**config.mk**
```make
export PLATFORM = asap7
export DESIGN_NAME = truth_table_scanner_flat
export DESIGN_NICKNAME = d
export VERILOG_FILES = /design/src/rtl/truth_table_scanner_pkg.sv /design/src/rtl/truth_table_scanner_if.sv /design/src/rtl/truth_table_scanner_settle_timer.sv /design/src/rtl/truth_table_scanner.sv /design/src/flat_wrapper.sv
export SDC_FILE = /design/constraint.sdc
export NUM_CORES = 1
export LEC_CHECK = 0
export ABC_AREA = 1
export BUFFER_PORTS_ARGS = -buffer_cell BUFx2_ASAP7_75t_R
export CAP_MARGIN = 20
export CORE_MARGIN = 1
export CORE_UTILIZATION = 57
export CORNER = TC
export DETAILED_ROUTE_END_ITERATION = 10
export GPL_TIMING_DRIVEN = 0
export PLACE_DENSITY = 0.81
export SKIP_CTS_REPAIR_TIMING = 1
export SLEW_MARGIN = 20
export SYNTH_ARGS = -nofsm -noshare
export SYNTH_HDL_FRONTEND = slang
export SYNTH_SLANG_ARGS = --single-unit
export TNS_END_PERCENT = 20
```
**constraint.sdc**
```tcl
# times in ps, capacitances in fF
create_clock -name clk -period 260 [get_ports clk]
set_clock_uncertainty 20 [all_clocks]
set_input_delay 26 -clock clk [delete_from_list [all_inputs] [get_ports clk]]
set_output_delay 26 -clock clk [all_outputs]
set_load 2 [all_outputs]
```
**src/rtl/truth_table_scanner_pkg.sv**
```systemverilog
// Shared definitions for the truth-table scanner.
// Holds the FSM state encoding, default sizing and the golden truth-table
// mask of the evaluator F = A(CD+B) + BC' over {A,B,C,D}.
package truth_table_scanner_pkg;

  localparam int unsigned N_IN_DEF          = 4;
  localparam int unsigned SETTLE_CYCLES_DEF = 1;

  // Minterms 4,5,11,12,13,14,15 of the current evaluator function.
  localparam logic [15:0] F_MASK_REF = 16'hF830;

  typedef enum logic {
    ST_IDLE = 1'b0,
    ST_SCAN = 1'b1
  } state_e;

endpackage

```
**src/rtl/truth_table_scanner_if.sv**
```systemverilog
// Control/result bundle between a scan controller and the scanner.
//   start, abort : scan control levels, sampled at clk
//   f_in         : evaluator output returned to the scanner
//   vec_out      : vector driven to the evaluator (MSB = A, LSB = D)
//   busy, done   : scan in progress / one-cycle completion pulse
//   truth_table  : captured F per vector, ones_count : number of 1s captured
interface truth_table_scanner_if
  import truth_table_scanner_pkg::*;
#(
  parameter int unsigned N_IN = N_IN_DEF
) ();

  logic                 start;
  logic                 abort;
  logic                 f_in;
  logic [N_IN-1:0]      vec_out;
  logic                 busy;
  logic                 done;
  logic [2**N_IN-1:0]   truth_table;
  logic [N_IN:0]        ones_count;

  // master drives stimulus/control and reads results
  modport master (
    output start, abort, f_in,
    input  vec_out, busy, done, truth_table, ones_count
  );

  // slave is the scanner itself
  modport slave (
    input  start, abort, f_in,
    output vec_out, busy, done, truth_table, ones_count
  );

endinterface

```
**src/rtl/truth_table_scanner_settle_timer.sv**
```systemverilog
// Loadable down-counter timing how long each vector is held.
//   clk, rst_n : clock and async active-low reset
//   load       : load load_val this edge (has priority over counting)
//   load_val   : value to load
//   zero_c     : counter is at zero (combinational decode of the flop)
module truth_table_scanner_settle_timer #(
  parameter int unsigned CW = 1
) (
  input  logic          clk,
  input  logic          rst_n,
  input  logic          load,
  input  logic [CW-1:0] load_val,
  output logic          zero_c
);

  logic [CW-1:0] cnt_q;
  logic [CW-1:0] cnt_d;

  // Counts down to zero and parks there until reloaded.
  always_comb begin
    cnt_d = cnt_q;
    if (load) begin
      cnt_d = load_val;
    end else if (cnt_q != '0) begin
      cnt_d = cnt_q - CW'(1);
    end
  end

  always_ff @(posedge clk or negedge rst_n) begin
    if (!rst_n) begin
      cnt_q <= '0;
    end else begin
      cnt_q <= cnt_d;
    end
  end

  assign zero_c = (cnt_q == '0);

endmodule

```
**src/rtl/truth_table_scanner.sv**
```systemverilog
// Walks every input vector of a combinational evaluator, holds each for
// SETTLE_CYCLES clocks, samples F and builds a truth-table mask and ones count.
//   clk, rst_n : clock and async active-low reset
//   bus        : slave side of truth_table_scanner_if (start/abort/f_in in,
//                vec_out/busy/done/truth_table/ones_count out, all registered)
module truth_table_scanner
  import truth_table_scanner_pkg::*;
#(
  parameter int unsigned N_IN          = N_IN_DEF,
  parameter int unsigned SETTLE_CYCLES = SETTLE_CYCLES_DEF
) (
  input  logic                   clk,
  input  logic                   rst_n,
  truth_table_scanner_if.slave   bus
);

  localparam int unsigned N_VEC = 2**N_IN;
  localparam int unsigned CW    = $clog2(SETTLE_CYCLES) + 1;
  localparam int unsigned OW    = N_IN + 1;

  localparam logic [CW-1:0]   RELOAD   = CW'(SETTLE_CYCLES - 1);
  localparam logic [N_IN-1:0] VEC_LAST = '1;

  state_e            state_q, state_d;
  logic [N_IN-1:0]   vec_q, vec_d;
  logic              done_q, done_d;
  logic [N_VEC-1:0]  tt_q, tt_d;
  logic [OW-1:0]     ones_q, ones_d;

  logic              ld;
  logic [CW-1:0]     ld_val;
  logic              zero_c;

  truth_table_scanner_settle_timer #(
    .CW (CW)
  ) u_settle_timer (
    .clk      (clk),
    .rst_n    (rst_n),
    .load     (ld),
    .load_val (ld_val),
    .zero_c   (zero_c)
  );

  // Next-state and result update.
  always_comb begin
    state_d = state_q;
    vec_d   = vec_q;
    done_d  = 1'b0;
    tt_d    = tt_q;
    ones_d  = ones_q;
    ld      = 1'b0;
    ld_val  = RELOAD;

    case (state_q)
      ST_IDLE: begin
        // abort wins over a simultaneous start
        if (bus.start && !bus.abort) begin
          state_d = ST_SCAN;
          vec_d   = '0;
          tt_d    = '0;
          ones_d  = '0;
          ld      = 1'b1;
        end
      end
      ST_SCAN: begin
        if (bus.abort) begin
          // Partial results stay; timer parked at zero for the next scan.
          state_d = ST_IDLE;
          vec_d   = '0;
          ld      = 1'b1;
          ld_val  = '0;
        end else if (zero_c) begin
          tt_d[vec_q] = bus.f_in;
          ones_d      = ones_q + OW'(bus.f_in);
          if (vec_q == VEC_LAST) begin
            // Terminal vector exits before incrementing, so vec_out never wraps.
            state_d = ST_IDLE;
            vec_d   = '0;
            done_d  = 1'b1;
          end else begin
            vec_d = vec_q + N_IN'(1);
            ld    = 1'b1;
          end
        end
      end
      default: begin
        state_d = ST_IDLE;
      end
    endcase
  end

  always_ff @(posedge clk or negedge rst_n) begin
    if (!rst_n) begin
      state_q <= ST_IDLE;
      vec_q   <= '0;
      done_q  <= 1'b0;
      tt_q    <= '0;
      ones_q  <= '0;
    end else begin
      state_q <= state_d;
      vec_q   <= vec_d;
      done_q  <= done_d;
      tt_q    <= tt_d;
      ones_q  <= ones_d;
    end
  end

  assign bus.vec_out     = vec_q;
  assign bus.busy        = (state_q == ST_SCAN);
  assign bus.done        = done_q;
  assign bus.truth_table = tt_q;
  assign bus.ones_count  = ones_q;

endmodule

```
**src/flat_wrapper.sv**
```systemverilog
// flat-port wrapper written by rule: the top's interface ports become plain ports
module truth_table_scanner_flat import truth_table_scanner_pkg::*;
#(
  parameter int unsigned N_IN          = N_IN_DEF,
  parameter int unsigned SETTLE_CYCLES = SETTLE_CYCLES_DEF
)
  (clk, rst_n, bus_start, bus_abort, bus_f_in, bus_vec_out, bus_busy, bus_done, bus_truth_table, bus_ones_count);
  truth_table_scanner_if #(.N_IN(N_IN)) bus_i ();
  input  logic clk;
  input  logic rst_n;
  input wire logic [$bits(bus_i.start)-1:0] bus_start;
  input wire logic [$bits(bus_i.abort)-1:0] bus_abort;
  input wire logic [$bits(bus_i.f_in)-1:0] bus_f_in;
  output wire logic [$bits(bus_i.vec_out)-1:0] bus_vec_out;
  output wire logic [$bits(bus_i.busy)-1:0] bus_busy;
  output wire logic [$bits(bus_i.done)-1:0] bus_done;
  output wire logic [$bits(bus_i.truth_table)-1:0] bus_truth_table;
  output wire logic [$bits(bus_i.ones_count)-1:0] bus_ones_count;
  assign bus_i.start = bus_start;
  assign bus_i.abort = bus_abort;
  assign bus_i.f_in = bus_f_in;
  assign bus_vec_out = bus_i.vec_out;
  assign bus_busy = bus_i.busy;
  assign bus_done = bus_i.done;
  assign bus_truth_table = bus_i.truth_table;
  assign bus_ones_count = bus_i.ones_count;
  truth_table_scanner #(.N_IN(N_IN), .SETTLE_CYCLES(SETTLE_CYCLES)) u_core (.clk(clk), .rst_n(rst_n), .bus(bus_i));
endmodule
```
==> results of run 1 <==
## registers in the layout (all words and copies together) (netlist names)
register / count
u_core.bus.truth_table: 16
u_core.bus.vec_out: 4
u_core.bus.busy: 1
u_core.bus.done: 1
u_core.bus.ones_count: 5
## cell families (layout without fill, tap and decap cells)
family / after synthesis / count (layout) / synth area share (%)
DFF: 27 / 27 / 39.2
buffers and inverters: 43 / 91 / 10.7
and+or+nand+nor: 64 / 64 / 28.7
xor gates and xnor gates: 1 / 1 / 0.615
AOI/OAI and AO/OA: 47 / 47 / 20.6
other: 1 / 27 / 0.168
## area by class of cell
cell class | instances | area, um^2 | share of cell area [%]
Buffer | 9 | 1.37 | 4.21
Clock buffer | 4 | 0.423 | 1.30
Tap cell | 48 | 1.40 | 4.30
Sequential cell | 27 | 10.2 | 31.4
Tie cell | 27 | 1.18 | 3.62
Multi-Input combinational cell | 112 | 13.0 | 40.0
Inverter | 34 | 1.66 | 5.10
Timing Repair Buffer | 44 | 3.30 | 10.1
## power by group
part	switching (mW)	total (mW)	leakage, nW	internal (mW)
clock	0.0366	0.0647	0.512	0.0281
sequential	0.00417	0.0834	3.89	0.0792
combinational	0.0618	0.0933	20.7	0.0315
## metal layers
layer | global-route usage, % | wire length [um] | vias to the layer above
M7 | 0 | 0 | -
M3 | 14.7 | 220 | 77
M2 | 15.3 | 157 | 939
M4 | 2.25 | 38 | 22
M1 | - | - | 692
M5 | 2.02 | 11 | 0
M6 | 0 | 0 | 0
## layout by cell type, fill, tap and decap left out, types with 2 or more instances in the layout
cell type and instances:
INVx1 28, INVx3 2, NAND2x1 28, NAND3x1 17
DFFASRHQNx1 27, AND2x2 2, AO21x1 4, BUFx3 8
AOI21x1 19, BUFx2 43, TIEHIx1 27, NOR2x2 8
INVx2 3, NOR2x1 5, OA21x2 2, OAI21x1 21
BUFx12f 3
## final timing paths
path | start | to | cells past startpoint
max | u_core.bus.vec_out[3]$_DFFE_PN0P_ | bus_vec_out[3] | 2
min | bus_abort | u_core.bus.vec_out[2]$_DFFE_PN0P_ | 4
max reg2reg | u_core.bus.busy$_DFF_PN0_ | u_core.bus.truth_table[13]$_DFFE_PN0P_ | 7
min reg2reg | u_core.bus.truth_table[14]$_DFFE_PN0P_ | u_core.bus.truth_table[14]$_DFFE_PN0P_ | 1
max in group asynchronous | rst_n | u_core.bus.ones_count[2]$_DFFE_PN0P_ | 4
min in group asynchronous | rst_n | u_core.bus.truth_table[4]$_DFFE_PN0P_ | 4
## cell usage after synthesis (2+ instances only)
library cell,n,area [um^2]
AND2x2,2,0.175
AO21x1,4,0.350
AOI21x1,19,2.22
BUFx12f,2,0.525
BUFx2,3,0.219
BUFx3,2,0.175
DFFASRHQNx1,27,10.2
INVx1,28,1.22
INVx2,4,0.233
INVx3,2,0.146
NAND2x1,28,2.45
NAND3x1,17,2.73
NOR2x1,5,0.437
NOR2x2,8,1.17
OA21x2,2,0.204
OAI21x1,21,2.45
## worst min-delay path, delay by kind of cell
family / cells / cell delay (ps)
AO/OA/AOI/OAI: 1 / 12
AND/OR/NAND/NOR: 1 / 16
buffers and inverters: 2 / 40
## stage by stage
stage          setup TNS [ps]  area (um^2)  util [%]  worst slack [ps]  hold slack (ps)
3_3_place_gp                0         30.9      71.2              10.1             30.0
2_1_floorplan               0         27.2         -              24.3            -15.2
3_5_place_dp                0         30.9      71.2              8.27             29.9
6_report                    0         32.6      75.1              6.67            0.594
4_1_cts                 -38.2         31.3      72.1             -38.2            -34.0
5_1_grt                     0         32.6      75.1             0.342            0.581
==> impl_results.md, run 1 <==
* First-pass GRT wire length at 704 um
* Final period util at 97.4%
* Input/output buffers at 31
* Share of cells above drive strength 1 at 30.4%
* Post-route insts no fill at 305
* Synth warn at 1
* Crit end category: output port
* Number of global-route vias before repair at 1588
* Ant diodes at 0
* Unrepaired setup endpoints after global routing: no
* Routed wire length at 427 um
* DRC violations left at 0
* Critical Path RT at 214 ps
* Clock Latency Late Sink at 52 ps
* Crit-path max FO at 5
* Async set or reset register ratio after synthesis at 100%
* Setup violators final at 0
* Post-placement cell count at 288
* Max Clk Rate at 3950 MHz
* Synthesized area at 26.1 um^2
* Fin. max-slew vios at 0
* Clock root cell: BUFx2
* Clock Sink Count at 27
* Flop-to-flop setup slack at 12 ps
* Area Growth Syn to Fin at 24.9%
* DRT antenna net count at 0
* Largest net degree at the start of global routing at 28
* Seq/Total Area, Yosys at 39.2%
* DP HPWL at 334 um
* CTS tree: built
* Gr usage total at 7.06%
* Hold Vio Cnt, Final at 0
* Critical Path Max Stage Delay at 98 ps
* Initial core utilization at 60.1%
* DIE WIDTH at 8.76 um
* Family with the most delay on the worst path: flip-flops
* Status: finished, final reports clean
* Cells after synthesis at 183
* Pleak at 25.1 nW
* Via count at 1730
* Hold/Removal Path Class: input pin to flip-flop
* Area of the core at 43.4 um^2
* Mean Syn Cell Area at 0.143 um^2
* Die height at 8.76 um
* Gpl congestion at 0.507
* Post-synth top flop: DFFASRHQNx1
* Synth cell types at 25
* Num CTS Buffers at 3
* H-tree Lvls at 1
* Critical path's slowest cell: DFFASRHQNx1
* Die footprint at 76.8 um^2
* Critical Path Start Type: flip-flop
* Ports at 32
* Min Clock Period, post-route at 253 ps
* FF+latch count, synth at 27
* CP Cell Sequence: INVx2 > BUFx2
* # Max-Cap Violations at 0
* Fillers at 234
* Final net count at 263
* Initial DRC Count at 36
* # rows at 24
* Slew margin rel. at 63.9%
* Vias per inst at 5.67
* P per Cell Area at 7410 mW/mm^2
* Total power at 241 uW
* Clock transition at path regs at 46 ps
* Buffer and inverter count on the worst path at 2
* Critical path type: flip-flop to output port
* Maximum vdd drop at 2910 uV
* Routed len/inst at 1.40 um
* Grt ovf at 0
* Number of detailed-route iterations in the first pass at 2
* Longest Clk Path Bufs at 2
* Worst-Margin Slew at 116 ps
* Data arrival, critical path at 207 ps
No activity file was read; power rests on OpenSTA's default activity.
==> inputs of run 2 (changes only) <==
--- a/config.mk
+++ b/config.mk
@@ -13,7 +13,7 @@
 export CORNER = TC
 export DETAILED_ROUTE_END_ITERATION = 10
 export GPL_TIMING_DRIVEN = 0
-export PLACE_DENSITY = 0.81
+export PLACE_DENSITY_LB_ADDON = 0.15
 export SKIP_CTS_REPAIR_TIMING = 1
 export SLEW_MARGIN = 20
 export SYNTH_ARGS = -nofsm -noshare
==> run 2 against run 1 <==
Against the previous run:
- utilization about the same
- non-clock buffer count grew 2
- register-to-register slack got worse by 4 ps
- largest power group unchanged
- worst hold slack improved by 7.0 ps
- via count decreased by 1.6%
- final area about the same
- highest routed layer unchanged
- critical path depth grew 5
- total power down 4.8%
==> impl_results.md, run 2 (synthesized netlist as in run 1, its figures left out) <==
* DRC violations left at 0
* Routed len/inst at 1.35 um
* Fillers at 226
* Hold Vio Cnt, Final at 0
* Area Growth Syn to Fin at 25.0%
* Area post-placement at 30.9 um^2
* Routed wire length at 414 um
* CTS tree: built
* Via count at 1703
* WL M2 at 154 um
* Total power at 230 uW
* # rows at 24
* Reg2reg start: u_core.bus.busy$_DFF_PN0_
* Die footprint at 76.8 um^2
* Area of the core at 43.4 um^2
* Final WS setup at 8.83 ps
* P per Cell Area at 7050 mW/mm^2
* Ports at 32
* Crit end category: flip-flop
* Max FFs per register at 16
* Finished Cell Area at 32.6 um^2
* First-pass GRT wire length at 697 um
* Max Clk Rate at 3980 MHz
* Commonest non-fill, non-tap cell in the layout: BUFx2
* Number of global-route vias before repair at 1604
* Gr usage total at 6.98%
* Setup WS pre-CTS at 10.0 ps
* DIE WIDTH at 8.76 um
* Most frequent cells in the layout: 46 x BUFx2, 28 x INVx1, 28 x NAND2x1, 27 x DFFASRHQNx1, 27 x TIEHIx1
* Final net count at 265
* Clock Sink Count at 27
* Number of detailed-route iterations in the first pass at 3
* Largest net degree at the start of global routing at 28
* Pleak at 25.0 nW
* Slew margin rel. at 62.3%
* Clock Latency Late Sink at 51 ps
* # Max-Cap Violations at 0
* Critical Path Start Type: flip-flop
* Final period util at 96.6%
* Setup violators final at 0
* Initial core utilization at 60.1%
* Ant diodes at 0
* Min Clock Period, post-route at 251 ps
* Status: finished, final reports clean
* Data arrival, critical path at 268 ps
* M4 WL post-DR at 27 um
* Hold/Removal Path Class: input pin to flip-flop
* Worst Setup SP: u_core.bus.busy$_DFF_PN0_
* Grt ovf at 0
* Post-route insts no fill at 307
* DRT antenna net count at 0
* Fin. max-slew vios at 0
* Crit-path max FO at 10
* DP HPWL at 323 um
* Maximum vdd drop at 2360 uV
* Num CTS Buffers at 3
* Footprint of the multi-input gates at 13.0 um^2
* Initial DRC Count at 40
* Unrepaired setup endpoints after global routing: no
* Input/output buffers at 31
* Die height at 8.76 um
* DR WL M3 at 216 um
* WHS at 7.55 ps
* Vias per inst at 5.55
* Critical path type: flip-flop to flip-flop
* Share of cells above drive strength 1 at 30.9%
* Post-placement cell count at 288
* Sequential cell area at 10.2 um^2
* Fin util at 75.1%
* Clock transition at path regs at 45 ps
* Setup_tns at 0 ps
* Worst Hold Launch: bus_f_in
* Worst-Margin Slew at 121 ps
* Clock root cell: BUFx2
* Longest Clk Path Bufs at 2
* H-tree Lvls at 1
* Critical Path RT at 277 ps
* Gpl congestion at 0.494
[run 2: changes by cell type in the layout (fill, tap and decap cells not counted)]
cell,delta
BUFx10,-1
BUFx2,+3
[run 2: per-layer routing]
metal  global-route usage, %  vias up  share of wire, %
M1                         -      696                 -
M2                      15.1      928                37
M3                      14.3       57                52
M4                      1.88       22               6.5
M5                      2.64        0               3.6
M6                         0        0                 0
M7                         0        -                 0
[run 2: area by class of cell]
cell class                      count  area share, %
Multi-Input combinational cell    112           39.9
Sequential cell                    27           31.4
Timing Repair Buffer               46           10.6
Inverter                           34           5.10
Tap cell                           48           4.29
Buffer                              9           4.20
Tie cell                           27           3.62
Clock buffer                        4          0.894
[run 2: report_power, final]
group	switching [mW]	internal, mW
clock network	0.0359	0.0158
logic	0.0622	0.0325
registers	0.00415	0.0792
[run 2: worst max-delay path: stages, from the launching register on]
cell and delay [ps]:
DFFASRHQNx1 69, BUFx6f 27, NOR2x2 23, AND2x4 27
BUFx12f 20, BUFx12f 22, NAND3x1 12, OAI21x1 10
[run 2: final timing paths]
| kind | endpoint | slack [ps] | cells after the start |
|---|---|---|---|
| max | u_core.bus.truth_table[14]$_DFFE_PN0P_ | 9 | 7 |
| min | u_core.bus.truth_table[15]$_DFFE_PN0P_ | 8 | 5 |
| max reg2reg | u_core.bus.truth_table[14]$_DFFE_PN0P_ | 9 | 7 |
| min reg2reg | u_core.bus.truth_table[5]$_DFFE_PN0P_ | 34 | 1 |
| max in group asynchronous | u_core.bus.truth_table[2]$_DFFE_PN0P_ | 176 | 4 |
| min in group asynchronous | u_core.bus.vec_out[0]$_DFFE_PN0P_ | 13 | 4 |
==> inputs of run 3 (changes only) <==
--- a/config.mk
+++ b/config.mk
@@ -12,7 +12,6 @@
 export CORE_UTILIZATION = 57
 export CORNER = TC
 export DETAILED_ROUTE_END_ITERATION = 10
-export GPL_TIMING_DRIVEN = 0
 export PLACE_DENSITY_LB_ADDON = 0.15
 export SKIP_CTS_REPAIR_TIMING = 1
 export SLEW_MARGIN = 20
==> constraint.sdc (replaced) <==
# times in ps, capacitances in fF
create_clock -name clk -period 260 [get_ports clk]
set_clock_uncertainty 20 [all_clocks]
set_input_delay 0 -clock clk [delete_from_list [all_inputs] [get_ports clk]]
set_output_delay 0 -clock clk [all_outputs]
set_load 2 [all_outputs]
==> run 3 against run 2 <==
Against the previous run:
- the flow now finishes with violations (negative hold slack)
- sequential power increased by 4.8%
- largest power group is now sequential cells
- largest cell class unchanged
- wire length increased by 1.9%
- final area decreased by 2.1%
- clock power increased by 2%
- setup slack got worse by 2.6 ps
- die area unchanged
- final cell count decreased by 0.98%
- first-iteration DRC count decreased by 70%
- critical path type is now flip-flop to output port
- combinational power decreased by 11%
- count of clock-buffer cells in the layout unchanged
- utilization decreased by 1.6 points
- non-clock buffer count decreased by 3
==> impl_results.md, run 3 (synthesized netlist as in run 1, its figures left out) <==
* Status: complete, but fails checks
* Violated checks: negative hold slack
* Routed wire length at 422 um
* Min Clock Period, post-route at 254 ps
* DRT antenna net count at 0
* Part of the power in combinational logic at 37.5%
* Flop-to-flop setup slack at 9 ps
* R2R depth at 4
* Worst hold endpoint: u_core.bus.truth_table[15]$_DFFE_PN0P_
* Clock Latency Late Sink at 52 ps
* Routed len/inst at 1.39 um
* Clk network pwr share at 23.6%
* Maximum vdd drop at 2250 uV
* Worst hold stages at 6
* Clock transition at path regs at 45 ps
* Pleak at 23.3 nW
* Seq pwr share at 38.9%
* Int Pwr at 123 uW
* Most frequent cells in the layout: 50 x BUFx2, 28 x INVx1, 28 x NAND2x1, 27 x DFFASRHQNx1, 27 x TIEHIx1
* DIE WIDTH at 8.76 um
* H-tree Lvls at 1
* Area post-placement at 30.3 um^2
* Sequential cell area at 10.2 um^2
* Num CTS Buffers at 3
* CTS tree: built
* Gr usage total at 6.93%
* First-pass GRT wire length at 691 um
* Hold/Removal Path Class: input pin to flip-flop
* Via count at 1725
* Final net count at 262
* Number of detailed-route iterations in the first pass at 2
* Die height at 8.76 um
* Fin. max-slew vios at 0
* P per Cell Area at 7040 mW/mm^2
* Area of the core at 43.4 um^2
* Gpl congestion at 0.493
* WHS at -1.66 ps
* Longest Clk Path Bufs at 2
* Area Growth Syn to Fin at 22.3%
* Reg2reg start: u_core.bus.vec_out[0]$_DFFE_PN0P_
* Number of global-route vias before repair at 1546
* Vias per inst at 5.67
* Clock root cell: BUFx2
* Worst-Margin Slew at 117 ps
* DP HPWL at 312 um
* Critical Path Start Type: flip-flop
* Commonest non-fill, non-tap cell in the layout: BUFx2
* Critical register-to-register path endpoint: u_core.bus.busy$_DFF_PN0_
* Max FFs per register at 16
* Net Switching at 101 uW
* Finished Cell Area at 31.9 um^2
* Largest net degree at the start of global routing at 28
* Input/output buffers at 31
* Max Clk Rate at 3940 MHz
* Initial core utilization at 60.1%
* Ant diodes at 0
* Crit-path max FO at 15
* Final period util at 97.6%
* Fillers at 238
* Footprint of the multi-input gates at 13.0 um^2
* Hold Vio Cnt, Final at 1
* DRC violations left at 0
* Clock Sink Count at 27
* Switching share of power at 45.2%
* Ports at 32
* Share of cells above drive strength 1 at 30.1%
* Critical path type: flip-flop to output port
* Data arrival, critical path at 234 ps
* Crit end category: output port
* Slew margin rel. at 63.4%
* # rows at 24
* # Max-Cap Violations at 0
* Initial DRC Count at 12
* Worst Hold Launch: bus_f_in
* Die footprint at 76.8 um^2
* Setup violators final at 0
* Grt ovf at 0
* Critical Path RT at 240 ps
run 3: changes by cell type in the layout (fill, tap and decap cells not counted):
cell	delta
BUFx3	-5
BUFx2	+4
BUFx12f	-2
BUFx4f	-1
BUFx6f	+1
INVx2	+1
INVx6	-1
run 3: worst max-delay path by stage:
stage	slack, ps	startpoint	to
after floorplan	24	u_core.bus.busy$_DFF_PN0_	u_core.bus.truth_table[12]$_DFFE_PN0P_
after global placement	14	u_core.bus.busy$_DFF_PN0_	u_core.bus.ones_count[0]$_DFFE_PN0P_
after detailed placement	12	u_core.bus.busy$_DFF_PN0_	u_core.bus.ones_count[0]$_DFFE_PN0P_
after CTS	7	u_core.bus.busy$_DFF_PN0_	bus_busy
after global routing	-0.2	u_core.bus.busy$_DFF_PN0_	bus_busy
final	6	u_core.bus.busy$_DFF_PN0_	bus_busy
run 3: worst max-delay path: stages (launching register included):
cell and delay, ps:
DFFASRHQNx1 99, INVx2 26, BUFx12f 26, BUFx2 25
run 3: through the flow:
stage                     TNS, ps  std cells  utilization, %  worst slack [ps]  power [mW]
after detailed placement        0        284            69.7              11.8       0.168
after CTS                       0        288            70.4              7.29       0.218
after global placement          0        284            69.7              13.5       0.167
after global routing       -0.230        304            73.5            -0.230       0.233
final                           0        304            73.5              6.19       0.224
after floorplan                 0        209               -              24.3       0.154
run 3: layout make-up:
| cell class | count | share of cell area [%] |
|---|---|---|
| Clock buffer | 4 | 0.914 |
| Timing Repair Buffer | 52 | 13.1 |
| Inverter | 34 | 5.03 |
| Tap cell | 48 | 4.39 |
| Sequential cell | 27 | 32.1 |
| Multi-Input combinational cell | 112 | 40.8 |
| Tie cell | 27 | 3.70 |
run 3: layer usage:
layer	vias up	global-route usage (%)	wire length (um)	part of all wire (%)
M7	-	0	0	0
M6	0	0	0	0
M5	0	2.24	13	3.1
M4	19	1.93	36	8.5
M3	96	13.6	204	48
M2	920	16.1	167	40
M1	690	-	-	-
run 3: power by group through the flow:
| stage | Clock (mW) | Combinational (mW) | Sequential, mW |
|---|---|---|---|
| 6_report | 0.0529 | 0.0842 | 0.0874 |
| 5_1_grt | 0.0568 | 0.0888 | 0.0877 |
| 3_3_place_gp | 0 | 0.0758 | 0.0916 |
| 4_1_cts | 0.0529 | 0.0762 | 0.0888 |
| 3_5_place_dp | 0 | 0.0761 | 0.0916 |
| 2_1_floorplan | 0 | 0.0687 | 0.0858 |
